File: src/rtl/updown_counter_param.sv
// Parametrised up/down counter: modulus MAX_VAL, wrap or saturate, tc pulse, sticky wrap_flag.
// Ports: clk, rst (async low), en, load, updown, data, flag_clr -> data_out, tc, wrap_flag.
// Optional macro UDCNT_PRESCALE_EN: step only on every PRESCALE-th enabled cycle.
module updown_counter_param #(
  parameter int WIDTH    = 4,
  parameter int MAX_VAL  = 2**WIDTH-1,
  parameter bit SATURATE = 1'b0,
  parameter int PRESCALE = 1
) (
  input  logic             clk,
  input  logic             rst,
  input  logic             en,
  input  logic             load,
  input  logic             updown,
  input  logic [WIDTH-1:0] data,
  input  logic             flag_clr,
  output logic [WIDTH-1:0] data_out,
  output logic             tc,
  output logic             wrap_flag
);

  localparam longint LIMIT = (longint'(1) << WIDTH) - 1;

  if (WIDTH < 1) begin : g_bad_width
    $error("updown_counter_param: WIDTH must be >= 1");
  end
  if (longint'(MAX_VAL) > LIMIT || MAX_VAL < 0) begin : g_bad_max
    $error("updown_counter_param: MAX_VAL out of range for WIDTH");
  end
  if (PRESCALE < 1) begin : g_bad_pre
    $error("updown_counter_param: PRESCALE must be >= 1");
  end

  localparam logic [WIDTH-1:0] MAXV = WIDTH'(MAX_VAL);

  logic             hit;
  logic             step;
  logic             bnd;
  logic [WIDTH-1:0] clamp;

`ifdef UDCNT_PRESCALE_EN
  localparam int PW = $clog2(PRESCALE+1);
  localparam logic [PW-1:0] PLAST = PW'(PRESCALE-1);

  logic [PW-1:0] pcnt;

  assign hit = (pcnt == PLAST);

  // Counts enabled cycles; wraps to 0 on the cycle that steps.
  always_ff @(posedge clk or negedge rst) begin
    if (!rst) begin
      pcnt <= '0;
    end else if (load) begin
      pcnt <= '0;
    end else if (en) begin
      pcnt <= hit ? '0 : pcnt + PW'(1);
    end
  end
`else
  assign hit = 1'b1;
`endif

  assign step  = en & ~load & hit;
  // Explicit compare against MAXV so a modulus below 2**WIDTH-1 wraps correctly.
  assign bnd   = updown ? (data_out == MAXV) : (data_out == '0);
  assign clamp = (data > MAXV) ? MAXV : data;

  always_ff @(posedge clk or negedge rst) begin
    if (!rst) begin
      data_out <= '0;
      tc       <= 1'b0;
    end else begin
      tc <= 1'b0;
      if (load) begin
        data_out <= clamp;
      end else if (step) begin
        if (bnd) begin
          tc <= 1'b1;
          if (!SATURATE) begin
            data_out <= updown ? '0 : MAXV;
          end
        end else begin
          data_out <= updown ? data_out + WIDTH'(1)
                             : data_out - WIDTH'(1);
        end
      end
    end
  end

  // Set has priority over clear when both happen on one edge.
  always_ff @(posedge clk or negedge rst) begin
    if (!rst) begin
      wrap_flag <= 1'b0;
    end else if (step && bnd) begin
      wrap_flag <= 1'b1;
    end else if (flag_clr) begin
      wrap_flag <= 1'b0;
    end
  end

endmodule
File: config.mk
export PLATFORM = asap7
export DESIGN_NAME = updown_counter_param
export DESIGN_NICKNAME = d
export VERILOG_FILES = /design/src/rtl/updown_counter_param.sv
export SDC_FILE = /design/constraint.sdc
export NUM_CORES = 1
export LEC_CHECK = 0
export BUFFER_PORTS_ARGS = -buffer_cell BUFx2_ASAP7_75t_R
export CORE_MARGIN = 1.2
export CORE_UTILIZATION = 35
export CORNER = BC
export CTS_CLUSTER_DIAMETER = 50
export DETAILED_ROUTE_END_ITERATION = 16
export PLACE_DENSITY_LB_ADDON = 0.05
export SYNTH_ARGS = -nofsm -noshare
export SYNTH_HDL_FRONTEND = slang
export SYNTH_SLANG_ARGS = --single-unit
File: constraint.sdc
# times in ps, capacitances in fF
create_clock -name clk -period 470 [get_ports clk]
set_clock_uncertainty 15 [all_clocks]
set_input_delay 94 -clock clk [delete_from_list [all_inputs] [get_ports clk]]
set_output_delay 94 -clock clk [all_outputs]
set_load 2 [all_outputs]
==> results of run 1 <==
[power groups by stage]
stage          combinational, mW  clock, mW  sequential [mW]
2_1_floorplan             0.0160          0           0.0204
3_3_place_gp              0.0216          0           0.0208
3_5_place_dp              0.0217          0           0.0209
4_1_cts                   0.0218     0.0154           0.0206
5_1_grt                   0.0228     0.0160           0.0208
6_report                  0.0217     0.0152           0.0206
[metrics by stage]
stage	power (mW)	std cells
6_report	0.0575	91
5_1_grt	0.0596	91
3_3_place_gp	0.0424	88
2_1_floorplan	0.0364	46
4_1_cts	0.0578	91
3_5_place_dp	0.0425	88
[state kept, by name, summed over array words and instances (netlist names)]
name	flops
data_out	4
wrap_flag	1
tc	1
[cell families after synthesis]
group / share of synthesized area (%)
adder cells (fa/ha/maj): 3.60
flip-flops: 40.1
buffers and inverters: 11.6
AND/OR/NAND/NOR: 20.6
AO/OA/AOI/OAI: 14.4
other: 0.771
XOR/XNOR: 9.00
[worst max-delay path: cells and delay by family, from the launching register on]
| kind | cells | cell delay, ps |
|---|---|---|
| flops | 1 | 56 |
| buf+inv | 2 | 29 |
[layer usage]
metal	wire length [um]	up-vias	track usage (%)	part of all wire, %
M7	0	-	0	0
M6	0	0	0	0
M5	9	0	3.52	7.7
M4	10	9	1.31	8.5
M3	56	29	6.87	48
M2	41	243	6.50	35
M1	-	169	-	-
[synthesized netlist by cell type]
cell / n
OR3x1: 1
BUFx2: 1
INVx5: 1
OR4x1: 1
AO21x1: 4
DFFASRHQNx1: 6
XOR2x1: 1
OA211x2: 1
OA21x2: 1
AO32x2: 1
INVx1: 4
AND5x1: 1
OAI21x1: 1
XNOR2x1: 1
AND3x1: 2
FAx1: 1
NAND2x1: 1
AND2x2: 3
AND4x2: 2
INVx2: 1
TIEHIx1: 1
XNOR2x2: 1
AND3x2: 1
INVx3: 1
INVx4: 2
[cell usage in the layout (no fill, tap or decap), drive strengths merged]
master     instances
XNOR2              2
AO32               1
AND4               2
OAI21              1
AND3               3
OR4                1
AND2               3
AND5               1
XOR2               1
AO21               4
TIEHI              6
BUF               18
OA211              1
OR3                1
INV                9
DFFASRHQN          6
FA                 1
OA21               1
NAND2              1
[cell type report]
class	count	area, um^2	area share (%)
clock buffers	3	0.219	2.75
well taps	28	0.816	10.3
flip-flops and latches	6	2.27	28.6
multi-input cells	24	2.70	33.9
inverters	9	0.583	7.34
repair buffers	15	1.09	13.8
tie cells	6	0.262	3.30
[how the worst max path moves through the flow]
stage / slack [ps] / end / startpoint
after floorplan: 257 / data_out[2] / updown
after global placement: 235 / data_out[2] / updown
after detailed placement: 234 / data_out[2] / updown
after CTS: 248 / data_out[0] / data_out[0]
after global routing: 245 / data_out[0] / data_out[0]
final: 248 / data_out[0] / data_out[0]
==> impl_metrics.json, run 1 <==
{
  "outcome": "complete, no violations",
  "postPlaceCellArea_um2": 7.73,
  "grt_pass1_vias": 456,
  "numPortBuffers": 15,
  "postLayoutCoreUtil_pct": 53.3,
  "cts_tree": "built",
  "ir_drop_mv": 1.16,
  "clkTransAtPathRegs_ps": 9,
  "cp.required_ps": 361,
  "path_cells": "INVx4 > BUFx2",
  "track_usage_pct": 3.66,
  "reg2reg_slack_ps": 284,
  "pre_cts_ws_ps": 234,
  "cellPowerDensity_nw_per_um2": 7240,
  "rows": 14,
  "dr.pass1.iters": 1,
  "fmax_mhz": 4510,
  "clk_latency_ps": 26,
  "min_period_ps": 222,
  "layout-drive-gt1-share_pct": 52.4,
  "fill_cells": 95,
  "swShare_pct": 35.5,
  "drtAntennaViolNets": 0,
  "hold_buffers": 0,
  "fin_ws_ps": 248,
  "synth_seq_cells": 6,
  "finalCritPeriodShare_pct": 47.2,
  "hpwl_um": 98.8,
  "initial_core_util_pct": 38.1,
  "holdCritStartpoint": "wrap_flag",
  "min_to": "wrap_flag",
  "drv_slew": 0,
  "io_pins": 16,
  "yosys.area.top_type": "DFFASRHQNx1",
  "ctsRootBufferMaster": "BUFx2",
  "ys_seq_area_share_pct": 40.1,
  "crit_type": "flip-flop to output port",
  "syn_area_um2": 5.67,
  "route.detailed.drc": 0,
  "n_antenna_cell": 0,
  "cp_max_fo": 4,
  "leakage_nw": 3.96,
  "rsz0062_at_grt": "no",
  "syn_to_final_growth_pct": 40.1,
  "whs_path_depth": 2,
  "die_w_um": 6.43,
  "drt-initial-drc-count": 0,
  "cts_max_path_buffers": 2,
  "yosys-top-cells-area": "DFFASRHQNx1 40%, AO21x1 6.2%, AND2x2 4.6%",
  "r2r-start": "data_out[0]",
  "grt-ovfl-total": 0,
  "p_comb_share_pct": 37.7,
  "cts_made_buffers": 3,
  "pwr-share-seq_pct": 35.8,
  "gp_congestion": 0.501,
  "postRouteWirelength_um": 117,
  "cp_slowest_stage_delay_ps": 56,
  "final_cell_area_um2": 7.95,
  "hold_viol": 0,
  "cts-resized-gates": 0,
  "synthCells": 41,
  "synth_top_area_share_pct": 40.1,
  "cap_violations": 0,
  "htreeDepth": 1,
  "synth_cell_types": 25,
  "end_kind": "output port",
  "setup_viol": 0,
  "cts_setup_buffers": 0,
  "relSlewSlack_pct": 85.0,
  "timing.hold.ws_ps": 33.8,
  "die_height_um": 6.43,
  "yosysWarnings": 1,
  "rr_endpoint": "data_out[2]",
  "vias_per_cell": 4.95,
  "cell_internal_pwr_mw": 0.0371,
  "grt_pass1_wl_um": 186,
  "cp-start-kind": "flip-flop",
  "dieArea_um2": 41.3,
  "fin_tns_setup_ps": 0,
  "cp_slowest_cell": "DFFASRHQNx1",
  "power_switching_mw": 0.0204,
  "reg2regPathDepth": 6,
  "dr_total_vias": 450,
  "crit_arrival_ps": 113,
  "routedWlPerCell_um": 1.29,
  "worst_pin_slew_ps": 47.9,
  "grt_max_degree": 9,
  "coreArea_um2": 14.9,
  "clock_power_share_pct": 26.5,
  "hp-class": "flip-flop to flip-flop",
  "fin_nets": 76,
  "cts_sinks": 6,
  "syn_area_per_cell_um2": 0.138
}
(Power assumes the default switching activity.)
==> run 2: changes to the inputs <==
--- a/config.mk
+++ b/config.mk
@@ -5,6 +5,7 @@
 export SDC_FILE = /design/constraint.sdc
 export NUM_CORES = 1
 export LEC_CHECK = 0
+export ABC_AREA = 1
 export BUFFER_PORTS_ARGS = -buffer_cell BUFx2_ASAP7_75t_R
 export CORE_MARGIN = 1.2
 export CORE_UTILIZATION = 35
==> constraint.sdc (replaced) <==
# times in ps, capacitances in fF
create_clock -name clk -period 180 [get_ports clk]
set_clock_uncertainty 15 [all_clocks]
set_input_delay 36 -clock clk [delete_from_list [all_inputs] [get_ports clk]]
set_output_delay 36 -clock clk [all_outputs]
set_load 2 [all_outputs]
==> run 2 against run 1 <==
Effect of this change:
- global-route usage increased by 0.61 points
- critical path depth increased by 1
- critical endpoint unchanged
- sequential share of layout area decreased by 2.8 points
- design area increased by 11%
- die area increased by 4.8%
- sequential cell count unchanged
- routed wire length increased by 3.4%
==> impl_metrics.json, run 2 <==
{
  "clkTransAtPathRegs_ps": 10,
  "yosysWarnings": 1,
  "cp_slowest_cell": "DFFASRHQNx1",
  "synth_seq_cells": 6,
  "layout_commonest_cell": "BUFx2",
  "cts_sinks": 6,
  "cts_max_path_buffers": 2,
  "cp_slowest_stage_delay_ps": 49,
  "grt_pass1_vias": 478,
  "grt_pass1_wl_um": 214,
  "cellPowerDensity_nw_per_um2": 17900,
  "fin_cells": 98,
  "synth_cell_types": 23,
  "postRouteWirelength_um": 121,
  "fin_tns_setup_ps": 0,
  "fill_cells": 88,
  "rsz0062_at_grt": "no",
  "ir_drop_mv": 3.29,
  "initial_core_util_pct": 39.4,
  "cap_violations": 0,
  "die_height_um": 6.58,
  "synthCells": 43,
  "dr.pass1.iters": 3,
  "layout-drive-gt1-share_pct": 47.1,
  "synth_top_area_share_pct": 37.2,
  "io_pins": 16,
  "grt_max_degree": 7,
  "fmax_mhz": 5750,
  "reg.largest.list": "data_out: 4 flops, tc: 1 flops, wrap_flag: 1 flops",
  "largest_reg_flops": 4,
  "routedWlPerCell_um": 1.23,
  "worst_pin_slew_ps": 35.6,
  "ctsRootBufferMaster": "BUFx2",
  "end_kind": "output port",
  "hold_viol": 0,
  "timing.hold.ws_ps": 0.753,
  "setup_viol": 0,
  "numPortBuffers": 15,
  "rows": 14,
  "drv_slew": 0,
  "die_w_um": 6.58,
  "outcome": "complete, no violations",
  "syn_to_final_growth_pct": 43.9,
  "syn_area_per_cell_um2": 0.142,
  "route.detailed.drc": 0,
  "crit_buf_inv": 3,
  "finalCritPeriodShare_pct": 96.6,
  "leakage_nw": 4.07,
  "cp-start-kind": "flip-flop",
  "cp_top_family": "flip-flops",
  "clk_latency_ps": 27,
  "relSlewSlack_pct": 88.9,
  "dr_total_vias": 449,
  "crit_arrival_ps": 123,
  "cp_max_fo": 4,
  "top_register": "data_out",
  "cts_setup_buffers": 0,
  "syn_area_um2": 6.11,
  "vias_per_cell": 4.58,
  "ys_seq_area_share_pct": 37.2,
  "dieArea_um2": 43.3,
  "yosys-top-cells-area": "DFFASRHQNx1 37%, AO22x1 6.4%, OAI21x1 5.7%",
  "place_inst": 94,
  "drt-initial-drc-count": 23,
  "cts_made_buffers": 3,
  "gp_congestion": 0.465,
  "drtAntennaViolNets": 0,
  "yosys.area.top_type": "DFFASRHQNx1",
  "postPlaceCellArea_um2": 8.50,
  "htreeDepth": 1,
  "synth_top_flop_cell": "DFFASRHQNx1",
  "path_cells": "INVx2 > BUFx3 > BUFx2",
  "cp.required_ps": 129,
  "reg2reg_slack_ps": 14,
  "final_cell_area_um2": 8.79,
  "synth_common_cells": "6 x DFFASRHQNx1, 6 x INVx1",
  "track_usage_pct": 4.27,
  "n_antenna_cell": 0,
  "fin_nets": 83,
  "hp-class": "input pin to async pin",
  "layout_common_cells": "19 x BUFx2, 6 x INVx1, 6 x DFFASRHQNx1, 6 x TIEHIx1",
  "crit_type": "flip-flop to output port",
  "grt-ovfl-total": 0,
  "async_flop_share_pct": 100,
  "hpwl_um": 106,
  "coreArea_um2": 15.5,
  "min_period_ps": 174,
  "cts_tree": "built"
}
[run 2: final cells by class]
cell class | count | area [um^2] | area share, %
Tie cell | 6 | 0.262 | 2.99
Multi-Input combinational cell | 26 | 3.28 | 37.3
Timing Repair Buffer | 19 | 1.43 | 16.3
Sequential cell | 6 | 2.27 | 25.9
Inverter | 10 | 0.510 | 5.80
Tap cell | 28 | 0.816 | 9.29
Clock buffer | 3 | 0.219 | 2.49
[run 2: cell families (layout without fill, tap and decap cells)]
group	after synthesis	in the layout	synth area share, %
AO/OA/AOI/OAI	11	11	21.0
adder cells (fa/ha/maj)	1	1	3.34
other	1	6	0.716
buffers and inverters	10	32	8.35
AND/OR/NAND/NOR	11	11	21.0
flip-flops	6	6	37.2
XOR/XNOR	3	3	8.35
[run 2: timing repair]
item                       CTS  global route
setup endpoints to repair    0             0
hold buffers                 1             0
gates resized for setup      0             0
hold endpoints to repair     6             0
[run 2: worst paths after layout]
path | start | depth (start not counted) | endpoint
max | data_out[0] | 3 | data_out[0]
min | rst | 2 | data_out[0]
max reg2reg | data_out[0] | 5 | data_out[2]
min reg2reg | wrap_flag | 2 | wrap_flag
max in group asynchronous | rst | 2 | data_out[2]
min in group clk | data[1] | 2 | data_out[1]
[run 2: worst register-to-register path: stages (launching register included)]
cell	delay (ps)
DFFASRHQNx1	49
INVx2	12
FAx1	23
XOR2x1	22
XOR2x1	17
AO21x2	15
[run 2: layer usage]
layer  routed length (um)  part of all wire [%]  vias up  global-route usage [%]
M4                     14                    12       10                    2.37
M7                      0                     0        -                       0
M3                     56                    46       30                    7.04
M2                     39                    32      229                    8.15
M6                      0                     0        0                       0
M1                      -                     -      180                       -
M5                     11                   9.1        0                    3.86
[run 2: metrics by stage]
step,worst slack [ps],util [%],power [mW]
floorplan,8.95,-,0.0963
global placement,18.0,54.8,0.117
detailed placement,16.1,54.8,0.117
CTS,5.96,56.7,0.158
global route,2.11,56.7,0.165
finish,6.12,56.7,0.157
[run 2: power breakdown]
part	switching (mW)	internal, mW	total (mW)
combinational	0.0350	0.0330	0.0680
sequential	0.00478	0.0437	0.0485
clock	0.0186	0.0222	0.0408
==> run 3: changes to the inputs <==
--- a/config.mk
+++ b/config.mk
@@ -13,6 +13,7 @@
 export CTS_CLUSTER_DIAMETER = 50
 export DETAILED_ROUTE_END_ITERATION = 16
 export PLACE_DENSITY_LB_ADDON = 0.05
+export SETUP_SLACK_MARGIN = 20.0
 export SYNTH_ARGS = -nofsm -noshare
 export SYNTH_HDL_FRONTEND = slang
 export SYNTH_SLANG_ARGS = --single-unit
==> run 3 against run 2 <==
Effect of this change:
- cell count rose by 3.1%
- critical path type is now flip-flop to flip-flop
- total power up 3.9%
- largest cell class unchanged
- highest routed layer unchanged
- maximum frequency increased by 8.9%
- sequential cell count unchanged
- core utilization rose by 1.9 points
==> impl_metrics.json, run 3 (same netlist as run 2, synthesis figures left out) <==
{
  "fmax_mhz": 6270,
  "grt_max_degree": 7,
  "finalCritPeriodShare_pct": 88.7,
  "dr_total_vias": 473,
  "dieArea_um2": 43.3,
  "rr_endpoint": "data_out[2]",
  "hold_viol": 0,
  "crit_arrival_ps": 159,
  "outcome": "complete, no violations",
  "track_usage_pct": 4.17,
  "cp_slowest_cell": "DFFASRHQNx1",
  "cts_sinks": 6,
  "coreArea_um2": 15.5,
  "setup.worst_path.start": "data_out[0]",
  "cts_tree": "built",
  "initial_core_util_pct": 39.4,
  "cap_violations": 0,
  "cellPowerDensity_nw_per_um2": 18000,
  "die_w_um": 6.58,
  "numPortBuffers": 15,
  "htreeDepth": 1,
  "die_height_um": 6.58,
  "drt-initial-drc-count": 1,
  "grt_pass1_vias": 496,
  "postRouteWirelength_um": 122,
  "fin_tns_setup_ps": 0,
  "ir_drop_mv": 2.85,
  "hp-class": "input pin to async pin",
  "hpwl_um": 98,
  "reg2reg_slack_ps": 20,
  "largest_reg_flops": 4,
  "clkTransAtPathRegs_ps": 10,
  "path_cells": "INVx2 > FAx1 > XOR2x1 > XOR2x1 > AO21x2",
  "vias_per_cell": 4.68,
  "cp_max_fo": 3,
  "leakage_nw": 4.31,
  "place_inst": 93,
  "crit_type": "flip-flop to flip-flop",
  "gp_congestion": 0.476,
  "timing.hold.ws_ps": 0.891,
  "layout_common_cells": "19 x BUFx2, 6 x DFFASRHQNx1, 6 x TIEHIx1, 6 x BUFx3, 5 x INVx2",
  "reg2regPathDepth": 5,
  "end_kind": "flip-flop",
  "r2r-start": "data_out[0]",
  "worst_pin_slew_ps": 34.8,
  "fin_cells": 101,
  "rows": 14,
  "cp-start-kind": "flip-flop",
  "layout_commonest_cell": "BUFx2",
  "layout-drive-gt1-share_pct": 52.1,
  "drtAntennaViolNets": 0,
  "cts_max_path_buffers": 2,
  "relSlewSlack_pct": 89.1,
  "crit_end": "data_out[2]",
  "ctsRootBufferMaster": "BUFx2",
  "syn_to_final_growth_pct": 48.7,
  "reg.largest.list": "data_out: 4 flops, tc: 1 flops, wrap_flag: 1 flops",
  "grt-ovfl-total": 0,
  "grt_pass1_wl_um": 212,
  "n_antenna_cell": 0,
  "setup_viol": 0,
  "cts_made_buffers": 3,
  "dr.pass1.iters": 2,
  "cp_slowest_stage_delay_ps": 45,
  "top_register": "data_out",
  "cp.required_ps": 179,
  "min_period_ps": 160,
  "drv_slew": 0,
  "rsz0062_at_grt": "yes",
  "io_pins": 16,
  "clk_latency_ps": 27,
  "route.detailed.drc": 0,
  "fin_nets": 86,
  "routedWlPerCell_um": 1.21,
  "crit_top_cell": "XOR2x1"
}
## run 3: cell count changes in the layout (fill, tap and decap cells not counted)
cell | before | now
INVx2 | 3 | 5
INVx1 | 6 | 4
BUFx3 | 3 | 6
## run 3: metrics by stage
step	area, um^2	total power, mW	utilization (%)	setup slack, ps
4_1_cts	8.98	0.162	57.9	18.8
3_3_place_gp	8.43	0.116	54.3	13.6
5_1_grt	9.08	0.171	58.6	15.5
6_report	9.08	0.163	58.6	20.4
2_1_floorplan	6.34	0.0966	-	12.9
3_5_place_dp	8.43	0.116	54.3	11.9
## run 3: worst max-delay path: cells and delay by family (launching register included)
family | cells | cell delay [ps]
XOR/XNOR | 2 | 38
AO/OA/AOI/OAI | 1 | 15
adder cells (fa/ha/maj) | 1 | 22
flip-flops | 1 | 45
buffers and inverters | 1 | 11
## run 3: per-layer routing
layer	routed length, um	track usage [%]	up-vias
M7	0	0	-
M6	0	0	0
M5	10	3.76	0
M4	13	2.08	10
M3	53	7.04	32
M2	45	7.99	244
M1	-	-	187
## run 3: final cells by class
type / count / area (um^2)
tie cells: 6 / 0.262
clock buffers: 3 / 0.219
well taps: 28 / 0.816
inverters: 10 / 0.539
repair buffers: 22 / 1.69
multi-input cells: 26 / 3.28
fillers: 97 / 6.43
flip-flops and latches: 6 / 2.27
## run 3: worst min path at each step
stage | to | slack, ps | cells past startpoint
after floorplan | data_out[0] | 4 | 0
after global placement | tc | 26 | 1
after detailed placement | tc | 26 | 1
after CTS | tc | 1 | 2
after global routing | tc | 1 | 2
final | data_out[1] | 0.9 | 2
## run 3: timing repair
item / 4_1_cts / 5_1_grt
endpoints found under the setup margin: 4 / 4
cloned: 0 / 0
endpoints found under the hold margin: 6 / 0
hold buffers: 1 / 0
resized for setup: 0 / 1
pin swaps: 1 / 1
setup buffers: 3 / 1
## run 3: report_power, final
part           internal (mW)  switching, mW
clock network         0.0222         0.0190
logic                 0.0373         0.0371
registers             0.0437        0.00404
